===== config.mk =====
export PLATFORM = asap7
export DESIGN_NAME = midi_btn_encoder
export DESIGN_NICKNAME = d
export VERILOG_FILES = /design/src/rtl/midi_btn_encoder.sv
export SDC_FILE = /design/constraint.sdc
export NUM_CORES = 1
export LEC_CHECK = 0
export ABC_AREA = 0
export BUFFER_PORTS_ARGS = -buffer_cell BUFx3_ASAP7_75t_R
export CELL_PAD_IN_SITES_DETAIL_PLACEMENT = 1
export CELL_PAD_IN_SITES_GLOBAL_PLACEMENT = 1
export CORE_ASPECT_RATIO = 1.2
export CORE_UTILIZATION = 42
export CORNER = BC
export DETAILED_ROUTE_END_ITERATION = 10
export PLACE_DENSITY = 0.84
export RECOVER_POWER = 50
export SLEW_MARGIN = 15
export SYNTH_ARGS = -nofsm -noshare
export SYNTH_HDL_FRONTEND = slang
export SYNTH_SLANG_ARGS = --single-unit
export TNS_END_PERCENT = 10

===== constraint.sdc =====
# times in ps, capacitances in fF
create_clock -name clk -period 190 [get_ports clk]
set_input_delay 9.5 -clock clk [delete_from_list [all_inputs] [get_ports clk]]
set_output_delay 9.5 -clock clk [all_outputs]
set_load 10 [all_outputs]

===== src/rtl/midi_btn_encoder.sv =====
// Button-press to MIDI note-on/note-off encoder: arbitrates pending presses and streams 3-byte messages.
// Define MIDI_RUNNING_STATUS_EN to omit the status byte when it matches the last one sent.
module midi_btn_encoder #(
  parameter int NUM_BTN   = 4,
  parameter int CHANNEL   = 0,
  parameter int BASE_NOTE = 60,
  parameter int VELOCITY  = 100
) (
  input  logic               clk,
  input  logic               rst,
  input  logic [NUM_BTN-1:0] btn_raised,
  output logic [7:0]         tx_data,
  output logic               tx_valid,
  input  logic               tx_ready,
  output logic               busy,
  output logic               overflow
);

  // state  | meaning
  // IDLE   | no message in flight; grants lowest pending button
  // STATUS | presenting 0x90|CHANNEL
  // NOTE   | presenting note number of latched button
  // VEL    | presenting velocity (note-on) or 0x00 (note-off)
  typedef enum logic [1:0] {IDLE, STATUS, NOTE, VEL} state_t;

  localparam logic [7:0] STATUS_BYTE = 8'h90 | 8'(CHANNEL);

  state_t             state, state_nxt;
  logic [NUM_BTN-1:0] pending, note_on, grant;
  logic [2:0]         idx, idx_sel;
  logic               any_pend, vel_on;
  logic [7:0]         note_byte;

`ifdef MIDI_RUNNING_STATUS_EN
  logic [7:0] last_status;
`endif

  always_comb begin
    idx_sel  = '0;
    any_pend = 1'b0;
    for (int i = NUM_BTN - 1; i >= 0; i--) begin
      if (pending[i]) begin
        idx_sel  = 3'(i);
        any_pend = 1'b1;
      end
    end
  end

  always_comb begin
    grant  = '0;
    vel_on = 1'b0;
    for (int i = 0; i < NUM_BTN; i++) begin
      grant[i] = (state == IDLE) && any_pend && (idx_sel == 3'(i));
      if (idx == 3'(i)) vel_on = note_on[i];
    end
  end

  assign note_byte = (8'(BASE_NOTE) + {5'b0, idx}) & 8'h7F;

  always_comb begin
    state_nxt = state;
    tx_valid  = 1'b0;
    tx_data   = 8'h00;
    case (state)
      IDLE: begin
        if (any_pend) begin
`ifdef MIDI_RUNNING_STATUS_EN
          state_nxt = (last_status == STATUS_BYTE) ? NOTE : STATUS;
`else
          state_nxt = STATUS;
`endif
        end
      end
      STATUS: begin
        tx_valid = 1'b1;
        tx_data  = STATUS_BYTE;
        if (tx_ready) state_nxt = NOTE;
      end
      NOTE: begin
        tx_valid = 1'b1;
        tx_data  = note_byte;
        if (tx_ready) state_nxt = VEL;
      end
      VEL: begin
        tx_valid = 1'b1;
        tx_data  = vel_on ? 8'(VELOCITY) : 8'h00;
        if (tx_ready) state_nxt = IDLE;
      end
      default: state_nxt = IDLE;
    endcase
  end

  assign busy = (state != IDLE) || (|pending);

  // A press colliding with its own grant stays pending; only an ungranted repeat is dropped.
  always_ff @(posedge clk or negedge rst) begin
    if (!rst) begin
      state    <= IDLE;
      pending  <= '0;
      note_on  <= '0;
      idx      <= '0;
      overflow <= 1'b0;
    end else begin
      state    <= state_nxt;
      pending  <= (pending & ~grant) | btn_raised;
      note_on  <= note_on ^ grant;
      overflow <= |(btn_raised & pending & ~grant);
      if ((state == IDLE) && any_pend) idx <= idx_sel;
    end
  end

`ifdef MIDI_RUNNING_STATUS_EN
  always_ff @(posedge clk or negedge rst) begin
    if (!rst) begin
      last_status <= 8'h00;
    end else if ((state == STATUS) && tx_ready) begin
      last_status <= STATUS_BYTE;
    end
  end
`endif

endmodule

# Yosys cells after proc, flatten, opt, wreduce, memory -nomap -nowiden
# Index checks and enable logic that the tools add are counted.
# Widths: inputs -> output; s select.
classes:
  eq_ne: 13
  n_reduce_logical: 14
  bitwise: 6
  mux: 20
  addsub: 1
ops:
  columns: ["cell", "count"]
  rows:
  - ["$pmux 8 s3", 1]
  - ["$and 4x4->4", 3]
  - ["$eq 3x2->1 const B", 4]
  - ["$mux 2", 6]
  - ["$mux 1", 9]
  - ["$ne 2x2->1 const B", 4]
  - ["$pmux 2 s4", 1]
  - ["$reduce_or 4->1", 2]
  - ["$add 6x3->7 const A", 1]
  - ["$mux 7", 1]
  - ["$eq 3x1->1 const B", 2]
  - ["$logic_not 3->1", 2]
  - ["$mux 3", 2]
  - ["$logic_and 1x1->1", 5]
  - ["$eq 2x2->1 const B", 2]
  - ["$not 4->4", 1]
  - ["$or 4x4->4", 1]
  - ["$reduce_and 4->1", 1]
  - ["$xor 4x4->4", 1]
  - ["$reduce_or 3->1", 1]
  - ["$eq 2x1->1 const B", 1]
  - ["$logic_not 2->1", 1]
  - ["$reduce_bool 2->1", 1]
  - ["$logic_or 1x1->1", 1]
totals:
  wordCells: 59
  reg_bits: 14

# Longest topological paths before layout
# Gate-level depths: netlist (run 1).
logic_depth:
  depth_word: 9
  depth_mapped: 5
  mapped_depth_nobuf: 4

# Least setup slack after synthesis (run 1)
# No wires, ideal clock.
synth_path:
  path_kind: "register to output"
  from: "register state[1]"
  to: "output port tx_data[5]"
  required_ps: 180.5
  n_path_buf: 1
  path_slack_ps: -31.4
  stages_incl_launch_ff: 6
  arrival_ps: 211.9
  path_cell_list: "DFFASRHQNx1 -> INVx1 -> NAND2x1 -> INVx1 -> AO21x1 -> BUFx2"
synth_via:
  elab_chain_len: 2
synth_lines:
  columns: ["item", "line", "rtl"]
  rows:
  - ["start: declaration", "28", "state_t state, state_nxt;"]
  - ["start signal: assignment", "104", "state <= state_nxt;"]
  - ["$eq 2x2->1 or $eq 2x1->1 (tied branches)", "64", "case (state)"]
  - ["$pmux 8 s3 *", "64", null]
  - ["end: declaration", "12", "output logic [7:0] tx_data,"]
# Mark *: on every way between the ends. The rest lies on a longest branch, timed or not.

# Worst setup path after layout (run 1)
layout_path:
  from: "register state[0]"
  to: "output port busy"
layout_via:
  elab_chain_len: 2
layout_lines:
  columns: ["item", "line", "rtl"]
  rows:
  - ["$reduce_bool 2->1", "93", "assign busy = (state != IDLE) || (|pending);"]
  - ["$logic_or 1x1->1", "93", null]
  - ["end: declaration", "15", "output logic busy,"]
# Every way passes these cells.

==> flow_metrics.env, run 1 <==
export IMPL_synth_seq_area_share=0.4808
export IMPL_holdCritPathClass="primary input to asynchronous set/reset pin"
export IMPL_syn_inst=70
export IMPL_clock_latency_of_the_later_clocked_register_in_the_worst_skew_pair_ps=30
export IMPL_synth_area_um2=10.25
export IMPL_fmaxAchievable_mhz=5467
export IMPL_postSynthRegisterBits=13
export IMPL_tritoncts="done"
export IMPL_cts_buffers_inserted=3
export IMPL_grt_util_m3=0.1170
export IMPL_routed_wire_length_per_instance_um=1.303
export IMPL_finalClockSkew_ps=1.629
export IMPL_final_net_count=122
export IMPL_biggest_area_consumer_among_synthesized_cells="DFFASRHQNx1_ASAP7_75t_R"
export IMPL_drtAntennaViolNets=0
export IMPL_outcome="finished, final reports clean"
export IMPL_most_numerous_cell_types_in_the_synthesized_netlist="DFFASRHQNx1_ASAP7_75t_R (13), INVx1_ASAP7_75t_R (11), AO21x1_ASAP7_75t_R (7), NAND2x1_ASAP7_75t_R (5)"
export IMPL_start_kind="flop"
export IMPL_maxSlewViolCount=0
export IMPL_gr_usage_total=0.05271
export IMPL_filler_cell_count=185
export IMPL_cts_htree_levels=1
export IMPL_cts_sinks=13
export IMPL_timing_setup_tns_ps=0
export IMPL_die_y_um=7.411
export IMPL_boundaryPins=18
export IMPL_via_per_inst=4.895
export IMPL_fp_coreArea_um2=22.99
export IMPL_power_static_leakage_nw=7.737
export IMPL_postSynth_asyncResetShare=1.000
export IMPL_post_synth_main_area_contributors="DFFASRHQNx1_ASAP7_75t_R (48%), XNOR2x2_ASAP7_75t_R (6.3%), AO21x1_ASAP7_75t_R (6.0%), INVx1_ASAP7_75t_R (4.7%), NAND2x1_ASAP7_75t_R (4.3%)"
export IMPL_top_usage_layer="M3"
export IMPL_detailroute_via_count=744
export IMPL_dr_pass1_iters=2
export IMPL_period_needed_ps=182.9
export IMPL_grt_first_pass_wirelength_um=323
export IMPL_worst_ep_arrival_time_ps=173
export IMPL_grtUsagem2=0.09478
export IMPL_fin_util=0.6303
export IMPL_routed_wirelength_um=198
export IMPL_antennaDiodeCount=0
export IMPL_slew_of_the_pin_with_the_lowest_slew_margin_ps=51.18
export IMPL_ys_flop_type="DFFASRHQNx1_ASAP7_75t_R"
export IMPL_post_synth_top_count_cell="DFFASRHQNx1_ASAP7_75t_R"
export IMPL_place_congestion=0.4999
export IMPL_syn_avg_cell_area_um2=0.1464
export IMPL_timing_slew_headroom=0.8401
export IMPL_io_buffers=17
export IMPL_yosysUniqueCellTypes=24
export IMPL_floorplan_die_width_um=6.509
export IMPL_crit_path_end_kind="primary output"
export IMPL_timing_hold_violations_final=0
export IMPL_clk_transition_reported_paths_ps=17
export IMPL_maximum_fanout_encountered_on_the_critical_timing_path=9
export IMPL_required_ps=181
export IMPL_yosys_warnings=1
export IMPL_setup_violations_final=0
export IMPL_floorplan_die_area_um2=48.24
export IMPL_vdd_drop_max_mv=13.88
export IMPL_global_route_overflow_total=0
export IMPL_critPathKind="flop to primary output"
export IMPL_power_density_nw_per_um2=41540
export IMPL_clock_tree_root_cell="BUFx2_ASAP7_75t_R"
export IMPL_floorplan_rows=19
export IMPL_clock_tree_buffer_depth=2
export IMPL_number_of_drc_violations_after_detailed_routing_iteration_0=9
export IMPL_place_hpwl_um=152
export IMPL_start_util=0.4458
export IMPL_grt_m4_usage=0.02373
export IMPL_synth_top_area_share=0.4808
export IMPL_timing_max_cap_violations=0
export IMPL_first_global_vias=758
export IMPL_syn2layout_area_growth_pct=41.39
export IMPL_drc=0
export IMPL_grt_max_degree=14
export IMPL_fraction_of_final_layout_cells_with_drive_strength_greater_than_1=0.4912
export IMPL_layout_worst_path_cycle_share=0.9627
-- layout by cell type (no fill, tap or decap), types with 2 or more instances in the layout --
cell type,count
NAND2x1_ASAP7_75t_R,5
INVx1_ASAP7_75t_R,10
AND3x1_ASAP7_75t_R,2
DFFASRHQNx1_ASAP7_75t_R,13
BUFx3_ASAP7_75t_R,21
AO32x1_ASAP7_75t_R,3
TIEHIx1_ASAP7_75t_R,13
XNOR2x2_ASAP7_75t_R,4
BUFx2_ASAP7_75t_R,14
NOR2x1_ASAP7_75t_R,3
AND2x2_ASAP7_75t_R,4
AO21x1_ASAP7_75t_R,6
OR2x2_ASAP7_75t_R,3
-- logic make-up (layout without fill, tap and decap cells) --
| kind of cell | Yosys count | in the layout | share of synthesized area |
|---|---|---|---|
| AOI/OAI and AO/OA | 15 | 15 | 0.1593 |
| and+or+nand+nor | 22 | 22 | 0.2020 |
| other | 1 | 13 | 0.004267 |
| xor gates and xnor gates | 5 | 5 | 0.07824 |
| buffers and inverters | 14 | 46 | 0.07539 |
| DFF | 13 | 13 | 0.4808 |
-- per-layer routing --
layer / vias to the layer above / routed length, µm
M1: 301 / -
M2: 400 / 66
M3: 34 / 109
M4: 9 / 17
M5: 0 / 5
M6: 0 / 0
M7: - / 0
-- final timing paths --
path	from	cells after the start	end	slack [ps]
max	state[0]$_DFFE_PN0P_	3	busy	7
min	rst	3	note_on[0]$_DFF_PN0_	3
max reg2reg	state[0]$_DFFE_PN0P_	5	overflow$_DFF_PN0_	13
min reg2reg	note_on[1]$_DFF_PN0_	1	note_on[1]$_DFF_PN0_	52
max in group asynchronous	rst	3	overflow$_DFF_PN0_	175
min in group clk	btn_raised[1]	3	pending[1]$_DFF_PN0_	4
-- worst max-delay path, cell delays in order (launching register included) --
cell,delay (ps)
DFFASRHQNx1_ASAP7_75t_R,62
NAND2x2_ASAP7_75t_R,21
OR4x2_ASAP7_75t_R,36
BUFx3_ASAP7_75t_R,22
-- layout make-up --
type,instances,area [µm²],area share
multi-input cells,42,4.520,0.3119
inverters,11,0.5103,0.03521
repair buffers,31,2.566,0.1771
tie cells,13,0.5686,0.03924
flip-flops and latches,13,4.928,0.3400
clock buffers,4,0.2916,0.02012
well taps,38,1.108,0.07646
-- flip-flops by register name, summed over array words and instances, names as in the netlist --
signal and flops:
idx 2, pending 4, overflow 1, note_on 4, state 2
-- timing repair --
item,4_1_cts,5_1_grt
setup buffers,2,3
cloned,0,0
endpoints found under the hold margin,19,1
resized for setup,0,0
endpoints found under the setup margin,3,4
hold buffers,7,1
-- where the power goes --
part	total (mW)	switching, mW	internal (mW)
Combinational	0.373	0.216	0.157
Sequential	0.169	0.0304	0.138
Clock	0.0607	0.0327	0.0280
Total	0.602	0.279	0.323
-- stage by stage --
step | instances | hold WS, ps | area, µm² | power, mW | worst slack, ps
global placement | 135 | 13.96 | 13.21 | 0.5148 | 27.62
CTS | 148 | 0.2272 | 14.19 | 0.5931 | 1.970
global route | 152 | 2.418 | 14.49 | 0.6216 | -0.8878
detailed placement | 135 | 14.04 | 13.21 | 0.5181 | 26.53
floorplan | 82 | -7.404 | 10.83 | 0.4604 | 3.160
finish | 152 | 3.032 | 14.49 | 0.6020 | 7.081
Note: power is estimated with default switching activity, not from simulation.
==> inputs of run 2 (changes only) <==
--- a/config.mk
+++ b/config.mk
@@ -15,6 +15,7 @@
 export DETAILED_ROUTE_END_ITERATION = 10
 export PLACE_DENSITY = 0.84
 export RECOVER_POWER = 50
+export SETUP_SLACK_MARGIN = 5.0
 export SLEW_MARGIN = 15
 export SYNTH_ARGS = -nofsm -noshare
 export SYNTH_HDL_FRONTEND = slang
==> constraint.sdc (replaced) <==
# times in ps, capacitances in fF
create_clock -name clk -period 210 [get_ports clk]
set_input_delay 10.5 -clock clk [delete_from_list [all_inputs] [get_ports clk]]
set_output_delay 10.5 -clock clk [all_outputs]
set_load 10 [all_outputs]
==> flow_metrics.env, run 2 (same netlist as run 1, synthesis figures left out) <==
export IMPL_vdd_drop_max_mv=11.49
export IMPL_fp_coreArea_um2=22.99
export IMPL_worst_path_buf_inv=1
export IMPL_start_kind="flop"
export IMPL_layout_worst_path_cycle_share=0.9460
export IMPL_layout_commonest_cell="BUFx3_ASAP7_75t_R"
export IMPL_timing_setup_tns_ps=0
export IMPL_seq_area_um2=4.928
export IMPL_fraction_of_final_layout_cells_with_drive_strength_greater_than_1=0.4393
export IMPL_clock_tree_root_cell="BUFx2_ASAP7_75t_R"
export IMPL_cts_htree_levels=1
export IMPL_power_uw=518.1
export IMPL_routed_wire_length_per_instance_um=1.462
export IMPL_outcome="finished, final reports clean"
export IMPL_worst_ep_arrival_time_ps=188
export IMPL_largest_registers="note_on x4, pending x4"
export IMPL_ff_to_ff_setup_slack_ps=43
export IMPL_antennaDiodeCount=0
export IMPL_detailroute_via_count=712
export IMPL_place_hpwl_um=158.1
export IMPL_die_y_um=7.411
export IMPL_cpPeakStageDelay_ps=63
export IMPL_critPathKind="flop to primary output"
export IMPL_layout_common_cells="BUFx3_ASAP7_75t_R (15), BUFx2_ASAP7_75t_R (13), DFFASRHQNx1_ASAP7_75t_R (13), TIEHIx1_ASAP7_75t_R (13), INVx1_ASAP7_75t_R (10)"
export IMPL_power_density_nw_per_um2=37520
export IMPL_multiInputGateArea_um2=4.447
export IMPL_timing_critical_path_depth=3
export IMPL_worstHoldPathCells=3
export IMPL_filler_cell_count=184
export IMPL_number_of_drc_violations_after_detailed_routing_iteration_0=12
export IMPL_via_per_inst=4.910
export IMPL_grt_first_pass_wirelength_um=335
export IMPL_m3_wirelength_um=121
export IMPL_dr_pass1_iters=4
export IMPL_timing_slew_headroom=0.8200
export IMPL_clock_tree_buffer_depth=2
export IMPL_route_layer_m2_wl_um=69
export IMPL_floorplan_rows=19
export IMPL_setup_violations_final=0
export IMPL_floorplan_die_area_um2=48.24
export IMPL_syn2layout_area_growth_pct=34.71
export IMPL_drtAntennaViolNets=0
export IMPL_floorplan_die_width_um=6.509
export IMPL_io_buffers=17
export IMPL_cts_sinks=13
export IMPL_finalClockSkew_ps=1.963
export IMPL_worst_r2r_path_depth=4
export IMPL_required_ps=200
export IMPL_boundaryPins=18
export IMPL_place_congestion=0.5145
export IMPL_maximum_fanout_encountered_on_the_critical_timing_path=9
export IMPL_start_util=0.4458
export IMPL_first_global_vias=755
export IMPL_crit_chain="NAND2x1, OR4x2, BUFx3"
export IMPL_m4RoutedLength_um=16
export IMPL_gr_usage_total=0.05512
export IMPL_timing_max_cap_violations=0
export IMPL_final_net_count=115
export IMPL_grt_max_degree=14
export IMPL_worst_path_max_delay_cell="DFFASRHQNx1_ASAP7_75t_R"
export IMPL_clk_transition_reported_paths_ps=17
export IMPL_cts_setup_buffers=0
export IMPL_power_static_leakage_nw=7.160
export IMPL_cts_buffers_inserted=3
export IMPL_maxSlewViolCount=0
export IMPL_drc=0
export IMPL_slew_of_the_pin_with_the_lowest_slew_margin_ps=57.59
export IMPL_holdCritPathClass="primary input to flop"
export IMPL_tritoncts="done"
export IMPL_fmaxAchievable_mhz=5034
export IMPL_clock_latency_of_the_later_clocked_register_in_the_worst_skew_pair_ps=30
export IMPL_crit_path_end_kind="primary output"
export IMPL_rsz0062_at_grt="no"
export IMPL_critical_path_top_delay_family="simple AND/OR/NAND/NOR gates"
export IMPL_timing_hold_violations_final=0
export IMPL_global_route_overflow_total=0
export IMPL_routed_wirelength_um=212
export IMPL_period_needed_ps=198.7
run 2: final timing paths:
check	startpoint	to
min	btn_raised[0]	pending[0]$_DFF_PN0_
min reg2reg	note_on[1]$_DFF_PN0_	note_on[1]$_DFF_PN0_
max in group asynchronous	rst	note_on[0]$_DFF_PN0_
max reg2reg	state[0]$_DFFE_PN0P_	overflow$_DFF_PN0_
max	state[0]$_DFFE_PN0P_	busy
min in group asynchronous	rst	pending[2]$_DFF_PN0_
run 2: worst register-to-register path: stages (launching register included):
cell                     delay [ps]
DFFASRHQNx1_ASAP7_75t_R          63
AND4x1_ASAP7_75t_R               39
NOR2x1_ASAP7_75t_R               13
AO32x1_ASAP7_75t_R               25
AO221x2_ASAP7_75t_R              26
run 2: per-layer routing:
layer / up-vias / GRT usage / share of wire
M7: - / 0 / 0
M4: 7 / 0.02460 / 0.075
M5: 0 / 0.01705 / 0.019
M1: 287 / - / -
M3: 27 / 0.1278 / 0.57
M6: 0 / 0 / 0
M2: 391 / 0.09581 / 0.33
run 2: layout make-up:
cell class              count  area share
repair buffers             24      0.1426
well taps                  38     0.08025
flip-flops and latches     13      0.3569
inverters                  11     0.03590
tie cells                  13     0.04118
multi-input cells          42      0.3221
clock buffers               4     0.02112
run 2: power by group:
| part | internal (mW) | switching, mW | leakage (nW) |
|---|---|---|---|
| Sequential | 0.125 | 0.0356 | 1.57 |
| Clock | 0.0253 | 0.0300 | 0.174 |
| Combinational | 0.121 | 0.181 | 5.42 |
run 2: what timing repair did:
item                                    4_1_cts  5_1_grt
hold buffers                                  7        0
hold endpoints to repair                     19        0
endpoints found under the setup margin        0        0
gates resized for setup                       0        0
run 2: metrics by stage:
stage | cell area (µm²) | worst slack, ps | util | cells | hold WS [ps]
after global routing | 13.81 | 5.117 | 0.6005 | 145 | 1.220
after global placement | 13.11 | 44.90 | 0.5701 | 134 | 14.97
after CTS | 13.91 | 11.63 | 0.6049 | 145 | 1.672
after floorplan | 10.80 | 14.45 | - | 82 | -6.404
final | 13.81 | 11.34 | 0.6005 | 145 | 1.841
after detailed placement | 13.11 | 43.96 | 0.5701 | 134 | 15.13
